**src/rtl/cga_pkg.sv**
```systemverilog
// Shared slot offsets and arbiter state encoding for the CGA video/CPU sequencer.
package cga_pkg;

    localparam logic [4:0] OFF_CHAR     = 5'd2;
    localparam logic [4:0] OFF_ATT      = 5'd4;
    localparam logic [4:0] OFF_ROM      = 5'd6;
    localparam logic [4:0] OFF_WIN_A    = 5'd8;
    localparam logic [4:0] OFF_WIN_B    = 5'd24;
    localparam logic [4:0] OFF_SAMPLE_A = OFF_WIN_A - 5'd1;
    localparam logic [4:0] OFF_SAMPLE_B = OFF_WIN_B - 5'd1;
    localparam logic [4:0] OFF_LAST_HI  = 5'd15;
    localparam logic [4:0] OFF_LAST_LO  = 5'd31;

    typedef enum logic [1:0] {
        ARB_IDLE  = 2'd0,
        ARB_ARMED = 2'd1,
        ARB_GRANT = 2'd2
    } arb_state_e;

    // In 16-clk mode the upper sequence bit is ignored, so the slot pattern repeats twice.
    function automatic logic [4:0] slot_off(input logic [4:0] seq, input logic hres);
        return hres ? {1'b0, seq[3:0]} : seq;
    endfunction

endpackage

```
**src/rtl/cga_cpu_arb.sv**
```systemverilog
// CPU VRAM window arbiter: arms one slot before a window, then grants a fixed-length window.
//   state     | meaning
//   ARB_IDLE  | waiting for the slot before a CPU window
//   ARB_ARMED | sample slot in progress; cpu_req decides the window
//   ARB_GRANT | CPU owns VRAM; cnt_q counts down remaining cycles
module cga_cpu_arb
    import cga_pkg::*;
#(
    parameter int CPU_WIN_LEN = 4
) (
    input  logic       clk,
    input  logic       reset,
    input  logic       cpu_req,
    input  logic [4:0] off_nxt,
    input  logic       hres_nxt,
    output logic       cpu_grant,
    output logic       cpu_done
);

    localparam logic [1:0] LAST_CNT = 2'(CPU_WIN_LEN - 1);

    arb_state_e state_q;
    logic [1:0] cnt_q;
    logic       grant_q;
    logic       done_q;
    logic       sample_hit;

    assign sample_hit = (off_nxt == OFF_SAMPLE_A) || (!hres_nxt && off_nxt == OFF_SAMPLE_B);

    always_ff @(posedge clk) begin
        if (reset) begin
            state_q <= ARB_IDLE;
            cnt_q   <= 2'd0;
            grant_q <= 1'b0;
            done_q  <= 1'b0;
        end else begin
            case (state_q)
                ARB_IDLE: begin
                    grant_q <= 1'b0;
                    done_q  <= 1'b0;
                    if (sample_hit) state_q <= ARB_ARMED;
                end
                ARB_ARMED: begin
                    if (cpu_req) begin
                        state_q <= ARB_GRANT;
                        cnt_q   <= LAST_CNT;
                        grant_q <= 1'b1;
                        done_q  <= (LAST_CNT == 2'd0);
                    end else begin
                        state_q <= ARB_IDLE;
                    end
                end
                ARB_GRANT: begin
                    if (cnt_q == 2'd0) begin
                        state_q <= ARB_IDLE;
                        grant_q <= 1'b0;
                        done_q  <= 1'b0;
                    end else begin
                        cnt_q  <= cnt_q - 2'd1;
                        done_q <= (cnt_q == 2'd1);
                    end
                end
                default: begin
                    state_q <= ARB_IDLE;
                    grant_q <= 1'b0;
                    done_q  <= 1'b0;
                end
            endcase
        end
    end

    assign cpu_grant = grant_q;
    assign cpu_done  = done_q;

endmodule

```
**src/rtl/cga_sequencer.sv**
```systemverilog
// CGA VRAM/character sequencer: free-running 32-clk count, slot strobes and CPU windows.
// All strobes are decoded from next-cycle values so they line up with clk_seq.
module cga_sequencer
    import cga_pkg::*;
#(
    parameter int CPU_WIN_LEN = 4
) (
    input  logic       clk,
    input  logic       reset,
    input  logic       hres_mode,
    input  logic       cpu_req,
    output logic [4:0] clk_seq,
    output logic       vram_read_char,
    output logic       vram_read_att,
    output logic       vram_a0,
    output logic       charrom_read,
    output logic       disp_pipeline,
    output logic       crtc_clk,
    output logic       cpu_grant,
    output logic       cpu_done
);

    logic [4:0] seq_q, seq_d;
    logic       hres_q, hres_d;
    logic [4:0] off_d;
    logic       char_q, char_d;
    logic       att_q, att_d;
    logic       rom_q, rom_d;
    logic       last_q, last_d;

    always_comb begin
        seq_d  = seq_q + 5'd1;
        // Mode only switches at a period boundary so a character is never split.
        hres_d = (seq_q == OFF_LAST_LO) ? hres_mode : hres_q;
        off_d  = slot_off(seq_d, hres_d);
        char_d = (off_d == OFF_CHAR);
        att_d  = (off_d == OFF_ATT);
        rom_d  = (off_d == OFF_ROM);
        last_d = (off_d == (hres_d ? OFF_LAST_HI : OFF_LAST_LO));
    end

    always_ff @(posedge clk) begin
        if (reset) begin
            seq_q  <= 5'd0;
            hres_q <= 1'b0;
            char_q <= 1'b0;
            att_q  <= 1'b0;
            rom_q  <= 1'b0;
            last_q <= 1'b0;
        end else begin
            seq_q  <= seq_d;
            hres_q <= hres_d;
            char_q <= char_d;
            att_q  <= att_d;
            rom_q  <= rom_d;
            last_q <= last_d;
        end
    end

    cga_cpu_arb #(
        .CPU_WIN_LEN (CPU_WIN_LEN)
    ) u_cpu_arb (
        .clk       (clk),
        .reset     (reset),
        .cpu_req   (cpu_req),
        .off_nxt   (off_d),
        .hres_nxt  (hres_d),
        .cpu_grant (cpu_grant),
        .cpu_done  (cpu_done)
    );

    assign clk_seq        = seq_q;
    assign vram_read_char = char_q;
    assign vram_read_att  = att_q;
    assign vram_a0        = att_q;
    assign charrom_read   = rom_q;
    assign disp_pipeline  = last_q;
    assign crtc_clk       = last_q;

endmodule

```
**config.mk**
```make
export PLATFORM = ihp-sg13g2
export DESIGN_NAME = cga_sequencer
export DESIGN_NICKNAME = d
export VERILOG_FILES = /design/src/rtl/cga_pkg.sv /design/src/rtl/cga_cpu_arb.sv /design/src/rtl/cga_sequencer.sv
export SDC_FILE = /design/constraint.sdc
export NUM_CORES = 1
export LEC_CHECK = 0
export ABC_CLOCK_PERIOD_IN_PS = 800
export BUFFER_PORTS_ARGS = -buffer_cell sg13g2_buf_2
export CORE_AREA = 20 20 83 86
export DETAILED_ROUTE_END_ITERATION = 8
export DIE_AREA = 0 0 103 106
export SLEW_MARGIN = 10
export SYNTH_ARGS = -nofsm -noshare
export SYNTH_HDL_FRONTEND = slang
export SYNTH_SLANG_ARGS = --single-unit
```
**constraint.sdc**
```tcl
create_clock -name clk -period 0.8 [get_ports clk]
set_input_delay 0.08 -clock clk [delete_from_list [all_inputs] [get_ports clk]]
set_output_delay 0.08 -clock clk [all_outputs]
set_load 0.005 [all_outputs]
```
==> impl_results.md, run 1 <==
- Run status: finished clean
- Area of the die: 10920 µm²
- Clock share of power: 20.1%
- YS warnings: 1
- Fmax: 1353 MHz
- Final GP Congestion: 0.5015
- Initial Utilization: 34.18%
- Layout overhead on the synthesized area: 25.18%
- Actual slew at the worst max-slew pin: 0.1514 ns
- Drt total wl: 2083 µm
- Required time worst endpoint: 0.87 ns
- WHS Path Cells: 2
- Setup TNS: 0 ns
- Maximum vdd drop: 5563 µV
- Clock slew at reported path FFs: 0.05 ns
- Slew HR: 93.96%
- Seq pwr share: 75.7%
- Max-fanout violation count: 0
- Flops & latches, synth: 16
- FP Rows: 16
- Power Internal: 1.245 mW
- Final HPWL DP: 1635 µm
- Remaining antenna violation count: 0
- N_diodes: 0
- Fin Hold WS: 0.05599 ns
- Share of layout cells above drive strength 1: 23.85%
- DRC violations left: 0
- Syn Inst Count: 70
- Final Cell Area: 1615 µm²
- Vias: 582
- DR pass1 iterations: 4
- Tap Cells: 0
- Total gr overflow: 0
- Cts bufs inserted: 5
- Crit start category: flip-flop
- CTS Root Buffer Type: buf_2
- Die Height: 106 µm
- WP data arrival: 0.81 ns
- Sw Ratio: 14.67%
- Crit-path slowest cell: dfrbpq_1
- Slowest stage delay, CP: 0.22 ns
- Die X: 103 µm
- Post-synth cell types: 21
- Core Area: 3774 µm²
- Commonest non-fill, non-tap cells in the layout: 21 x buf_2, 16 x tiehi, 14 x dfrbpq_1
- Finished Core Util: 42.79%
- Cells after DPL: 103
- Most common cell after layout, fill and taps aside: buf_2
- Unrepaired setup endpoints after global routing: false
- Sequential fraction of the synthesis area: 60.76%
- TritonCTS clock tree: built
- R2r worst-path depth: 4
- Vias in the first global route: 574
- Routed len/inst: 19.11 µm
- Avg Cell Area, Syn: 18.43 µm²
- Clock buffer depth: 2
- Combinational power share: 4.1%
- Count of pins over their slew limit: 0
- I/O pin total: 17
- Leakage: 139.1 nW
- Pwr Density: 903.3 nW/µm²
- Cell Area, Placed: 1559 µm²
- DRT iter0 DRCs: 45
- Final Hold Fails: 0
- Layout Cells excl Fill: 109
- Skew final: 0.003556 ns
- Fillers: 238
- Final Critical Period: 0.7392 ns
- Max_cap viols: 0
- Final setup violation count: 0
- Clock latency on the worst-skew pair: 0.19 ns
- WS Path Type: reg2reg
- Crit path cell chain: and4_1 -> buf_1 -> xnor2_1 -> nor2_1
- Crit Path Max Fanout: 5
- First-pass GRT wire length: 3268 µm
- Fin crit share: 92.40%
- Port Buffers: 16
- NetSw: 0.2140 mW
- Layout Nets: 115
- Worst Hold Class: in2reg
- Largest net degree at the start of global routing: 8
- Post-Syn Area: 1290 µm²
- Initial antenna violation count: 0
- Critical path endpoint category: flip-flop
- Clock sink count: 16
- Total GRT Usage: 2.967%
- Vias/cell: 5.339
- H-tree depth: 2
[worst max-delay path: cells and delay by family, from the launching register on]
family        cells  cell delay, ns
xor+xnor          1            0.08
simple gates      2            0.24
flops             1            0.22
buf+inv           1            0.08
[power by group through the flow]
stage	Sequential, mW	Combinational, mW	Clock [mW]
floorplan	1.12	0.0283	0
finish	1.10	0.0604	0.294
detailed placement	1.12	0.0605	0
global route	1.10	0.0680	0.342
CTS	1.10	0.0609	0.311
global placement	1.12	0.0604	0
[per-layer routing]
metal,GRT usage [%],wire [µm],up-vias
Metal5,0,15,-
Metal4,0,31,2
Metal3,5.003,992,11
Metal2,7.172,1043,255
Metal1,-,-,314
[logic make-up after synthesis]
group	synth area share, %
buffers and inverters	3.798
flip-flops	60.76
AND/OR/NAND/NOR	21.80
XOR/XNOR	3.376
other	0.5626
AO/OA/AOI/OAI	9.702
[repair_timing]
action / 4_1_cts / 5_1_grt
resized for setup: 0 / 2
setup buffers: 0 / 1
hold buffers: 0 / 0
setup endpoints to repair: 0 / 2
[metrics by stage]
stage / setup WS, ns / power [mW]
floorplan: 0.09742 / 1.150
global placement: 0.05050 / 1.179
detailed placement: 0.05112 / 1.180
CTS: 0.02964 / 1.475
global route: 0.002091 / 1.514
finish: 0.06084 / 1.459
[cell type report]
type	instances	area [µm²]	share of cell area (%)
repair buffers	22	188.7	11.69
multi-input cells	45	450.0	27.87
flip-flops and latches	16	787.5	48.76
tie cells	16	116.1	7.191
inverters	5	27.22	1.685
clock buffers	5	45.36	2.809
[worst paths after layout]
kind                                                   startpoint                           endpoint  slack, ns
worst max-delay path                        clk_seq[2]$_SDFF_PP0_              clk_seq[4]$_SDFF_PP0_       0.06
worst min-delay path                                        reset                  hres_q$_SDFF_PP0_       0.06
worst max register to register              clk_seq[2]$_SDFF_PP0_              clk_seq[4]$_SDFF_PP0_       0.06
worst min register to register  u_cpu_arb.state_q[1]$_SDFFE_PP0P_  u_cpu_arb.state_q[0]$_SDFFE_PP0P_       0.31
[Yosys cell counts]
cell | n | area [µm²]
nand3_1 | 3 | 27.22
dfrbpq_1 | 16 | 783.8
nand2_1 | 3 | 21.77
a21oi_1 | 6 | 54.43
nor2b_1 | 1 | 9.072
a221oi_1 | 1 | 14.52
buf_1 | 3 | 21.77
nor2b_2 | 2 | 25.40
nand3b_1 | 3 | 38.10
nor2_2 | 1 | 10.89
and4_1 | 1 | 14.52
xnor2_1 | 3 | 43.55
tiehi | 1 | 7.258
nor2_1 | 4 | 29.03
nor4_1 | 2 | 21.77
nor3_1 | 5 | 45.36
nand4_1 | 1 | 10.89
nand2b_1 | 3 | 27.22
o21ai_1 | 5 | 45.36
a22oi_1 | 1 | 10.85
inv_1 | 5 | 27.22
[state kept, by name, indices dropped and copies added (netlist names)]
| register | count |
|---|---|
| u_cpu_arb.cnt_q | 2 |
| crtc_clk | 1 |
| u_cpu_arb.state_q | 2 |
| u_cpu_arb.cpu_done | 1 |
| u_cpu_arb.cpu_grant | 1 |
| charrom_read | 1 |
| vram_a0 | 1 |
| hres_q | 1 |
| clk_seq | 5 |
| vram_read_char | 1 |
Note: power is estimated with default switching activity, not from simulation.
==> run 2: changes to the inputs <==
Settings changed: ABC_AREA set to 1, GPL_TIMING_DRIVEN set to 0.
==> impl_results.md, run 2 <==
- Syn Inst Count: 81 (was 70)
- Routed len/inst: 16.24 µm (was 19.11 µm)
- Total power: 1.465 mW (was 1.459 mW)
- Slowest stage delay, CP: 0.20 ns (was 0.22 ns)
- DR pass1 iterations: 4 (unchanged)
- Cts bufs inserted: 5 (unchanged)
- Skew final: 0.005305 ns (was 0.003556 ns)
- Drt total wl: 2095 µm (was 2083 µm)
- Worst Hold Class: in2reg (unchanged)
- Cell Area, Placed: 1580 µm² (was 1559 µm²)
- Required time worst endpoint: 0.87 ns (about the same)
- Fin Hold WS: 0.02684 ns (was 0.05599 ns)
- Area contributors post-synth: dfrbpq_1 59%, nor3_1 6.9%, nor2_1 6.6%, inv_1 5.8%, nand2_2 3.3% (was dfrbpq_1 61%, a21oi_1 4.2%, nor3_1 3.5%, o21ai_1 3.5%, xnor2_1 3.4%)
- Reg-to-Reg End: crtc_clk$_SDFF_PP0_ (was clk_seq[4]$_SDFF_PP0_)
- Fin crit share: 96.77% (was 92.40%)
- Clock buffer depth: 2 (unchanged)
- Worst setup endpoint: crtc_clk$_SDFF_PP0_ (was clk_seq[4]$_SDFF_PP0_)
- Crit path cell chain: nand2_2 -> nor2_2 -> buf_1 -> nand3_1 -> nand2_2 -> a21oi_2 (was and4_1 -> buf_1 -> xnor2_1 -> nor2_1)
- Initial antenna violation count: 0 (unchanged)
- WS Path Type: reg2reg (unchanged)
- Vias/cell: 4.566 (was 5.339)
- Port Buffers: 16 (unchanged)
- Count of pins over their slew limit: 0 (unchanged)
- Crit path top cell by count: nand2_2
- TritonCTS clock tree: built (unchanged)
- Run status: finished clean (unchanged)
- WP data arrival: 0.85 ns (was 0.81 ns)
- Slew HR: 94.22% (was 93.96%)
- Dominant synthesized flop cell: dfrbpq_1 (unchanged)
- Clock slew at reported path FFs: 0.05 ns (about the same)
- Final GP Congestion: 0.4878 (was 0.5015)
- DRT iter0 DRCs: 30 (was 45)
- N_diodes: 0 (unchanged)
- Final HPWL DP: 1643 µm (was 1635 µm)
- Final setup violation count: 0 (unchanged)
- Fmax: 1292 MHz (was 1353 MHz)
- Layout Nets: 135 (was 115)
- CTS hold repair buffers: 0 (unchanged)
- Tap Cells: 0 (unchanged)
- Max_cap viols: 0 (unchanged)
- Largest net degree at the start of global routing: 9 (was 8)
- Vias: 589 (was 582)
- DRC violations left: 0 (unchanged)
- Layout overhead on the synthesized area: 33.43% (was 25.18%)
- Avg Cell Area, Syn: 16.28 µm² (was 18.43 µm²)
- Share of layout cells above drive strength 1: 31.78% (was 23.85%)
- Final Cell Area: 1760 µm² (was 1615 µm²)
- Crit. Startpoint: clk_seq[0]$_SDFF_PP0_ (was clk_seq[2]$_SDFF_PP0_)
- Die X: 103 µm (unchanged)
- Clock sink count: 16 (unchanged)
- Final Critical Period: 0.7742 ns (was 0.7392 ns)
- Count leader, synth: dfrbpq_1 (unchanged)
- Leakage: 130.3 nW (was 139.1 nW)
- Area leader, netlist: dfrbpq_1 (unchanged)
- I/O pin total: 17 (unchanged)
- Max reg flops: 5 (unchanged)
- Crit Path Max Fanout: 4 (was 5)
- Final Hold Fails: 0 (unchanged)
- FP Rows: 16 (unchanged)
- Crit start category: flip-flop (unchanged)
- Clock latency on the worst-skew pair: 0.18 ns (was 0.19 ns)
- Die Height: 106 µm (unchanged)
- Sequential fraction of the synthesis area: 59.42% (was 60.76%)
- H-tree depth: 2 (unchanged)
- WHS Path Cells: 2 (unchanged)
- Post-Syn Area: 1319 µm² (was 1290 µm²)
- Commonest non-fill, non-tap cells in the layout: 21 x buf_2, 16 x tiehi, 15 x buf_1 (was 21 x buf_2, 16 x tiehi, 14 x dfrbpq_1)
- Yosys top cell area share: 59.42% (was 60.76%)
- Most common cell after layout, fill and taps aside: buf_2 (unchanged)
- R2r worst-path depth: 6 (was 4)
- Total GRT Usage: 3.140% (was 2.967%)
- Area of the die: 10920 µm² (unchanged)
- Pwr Density: 832.5 nW/µm² (was 903.3 nW/µm²)
- Critical path endpoint category: flip-flop (unchanged)
- Remaining antenna violation count: 0 (unchanged)
- First-pass GRT wire length: 3628 µm (was 3268 µm)
- Unrepaired setup endpoints after global routing: true (was false)
- Actual slew at the worst max-slew pin: 0.1450 ns (was 0.1514 ns)
- R2r setup slk: 0.03 ns (was 0.06 ns)
- YS warnings: 1 (unchanged)
- Post-synth cell types: 20 (was 21)
- CTS Root Buffer Type: buf_2 (unchanged)
- Flops & latches, synth: 16 (unchanged)
- Max-fanout violation count: 0 (unchanged)
- Initial Utilization: 34.95% (was 34.18%)
- Core Area: 3774 µm² (unchanged)
- Vias in the first global route: 639 (was 574)
- Setup TNS: 0 ns (unchanged)
- Commonest cells post-synth: 16 x dfrbpq_1, 14 x inv_1, 12 x nor2_1 (was 16 x dfrbpq_1, 6 x a21oi_1, 5 x inv_1, 5 x nor3_1, 5 x o21ai_1)
- FF-to-FF Start: clk_seq[0]$_SDFF_PP0_ (was clk_seq[2]$_SDFF_PP0_)
- Total gr overflow: 0 (unchanged)
- Maximum vdd drop: 3626 µV (was 5563 µV)
- Crit-path slowest cell: dfrbpq_2 (was dfrbpq_1)
-- run 2: report_power, final --
group | internal, mW | switching (mW)
combinational | 0.0287 | 0.0416
clock | 0.123 | 0.165
sequential | 1.10 | 0.00584
total | 1.25 | 0.212
-- run 2: final cells by class --
cell class	count	area (µm²)
fill	242	2014
sequential	16	791.1
multi-input combinational	47	477.2
timing repair buffer	28	232.2
tie	16	116.1
inverter	14	76.20
clock buffer	5	45.36
buffer	3	21.77
-- run 2: how the worst min path moves through the flow --
stage           from                    end  slack [ns]
6_report       reset  clk_seq[0]$_SDFF_PP0_        0.03
5_1_grt        reset  clk_seq[0]$_SDFF_PP0_        0.02
4_1_cts        reset  clk_seq[0]$_SDFF_PP0_        0.02
3_5_place_dp   reset  clk_seq[0]$_SDFF_PP0_        0.22
3_3_place_gp   reset  clk_seq[0]$_SDFF_PP0_        0.22
2_1_floorplan  reset  clk_seq[0]$_SDFF_PP0_        0.14
-- run 2: kinds of logic (layout without fill, tap and decap cells) --
group                  Yosys count  after routing  share of synthesized area (%)
flip-flops                      16             16                          59.42
AO/OA/AOI/OAI                    7              7                          6.050
buffers and inverters           17             50                          7.428
AND/OR/NAND/NOR                 40             40                          26.55
other                            1             16                         0.5502
-- run 2: worst max-delay path, delay by kind of cell (launching register included) --
| kind | cells | cell delay [ns] |
|---|---|---|
| AND/OR/NAND/NOR | 4 | 0.32 |
| flip-flops | 1 | 0.20 |
| buffers and inverters | 1 | 0.09 |
| AO/OA/AOI/OAI | 1 | 0.05 |
-- run 2: layer usage --
layer	share of wire [%]	vias to the layer above	track usage [%]	routed length, µm
Metal5	0	-	0	0
Metal4	1.7	0	0	36
Metal3	39	6	4.444	812
Metal2	59	230	8.782	1246
Metal1	-	353	-	-
-- run 2: timing repair --
item	CTS	global route
setup buffers	4	7
pin swaps	2	4
setup endpoints to repair	5	7
gates resized for setup	4	9
endpoints found under the hold margin	0	0
-- run 2: stage by stage --
step / util [%] / setup WS [ns] / std cells
floorplan: - / 0.05670 / 96
global placement: 41.68 / -0.01787 / 112
detailed placement: 41.88 / -0.05172 / 113
CTS: 44.09 / 0.003845 / 122
global route: 46.63 / -0.02725 / 129
finish: 46.63 / 0.02583 / 129
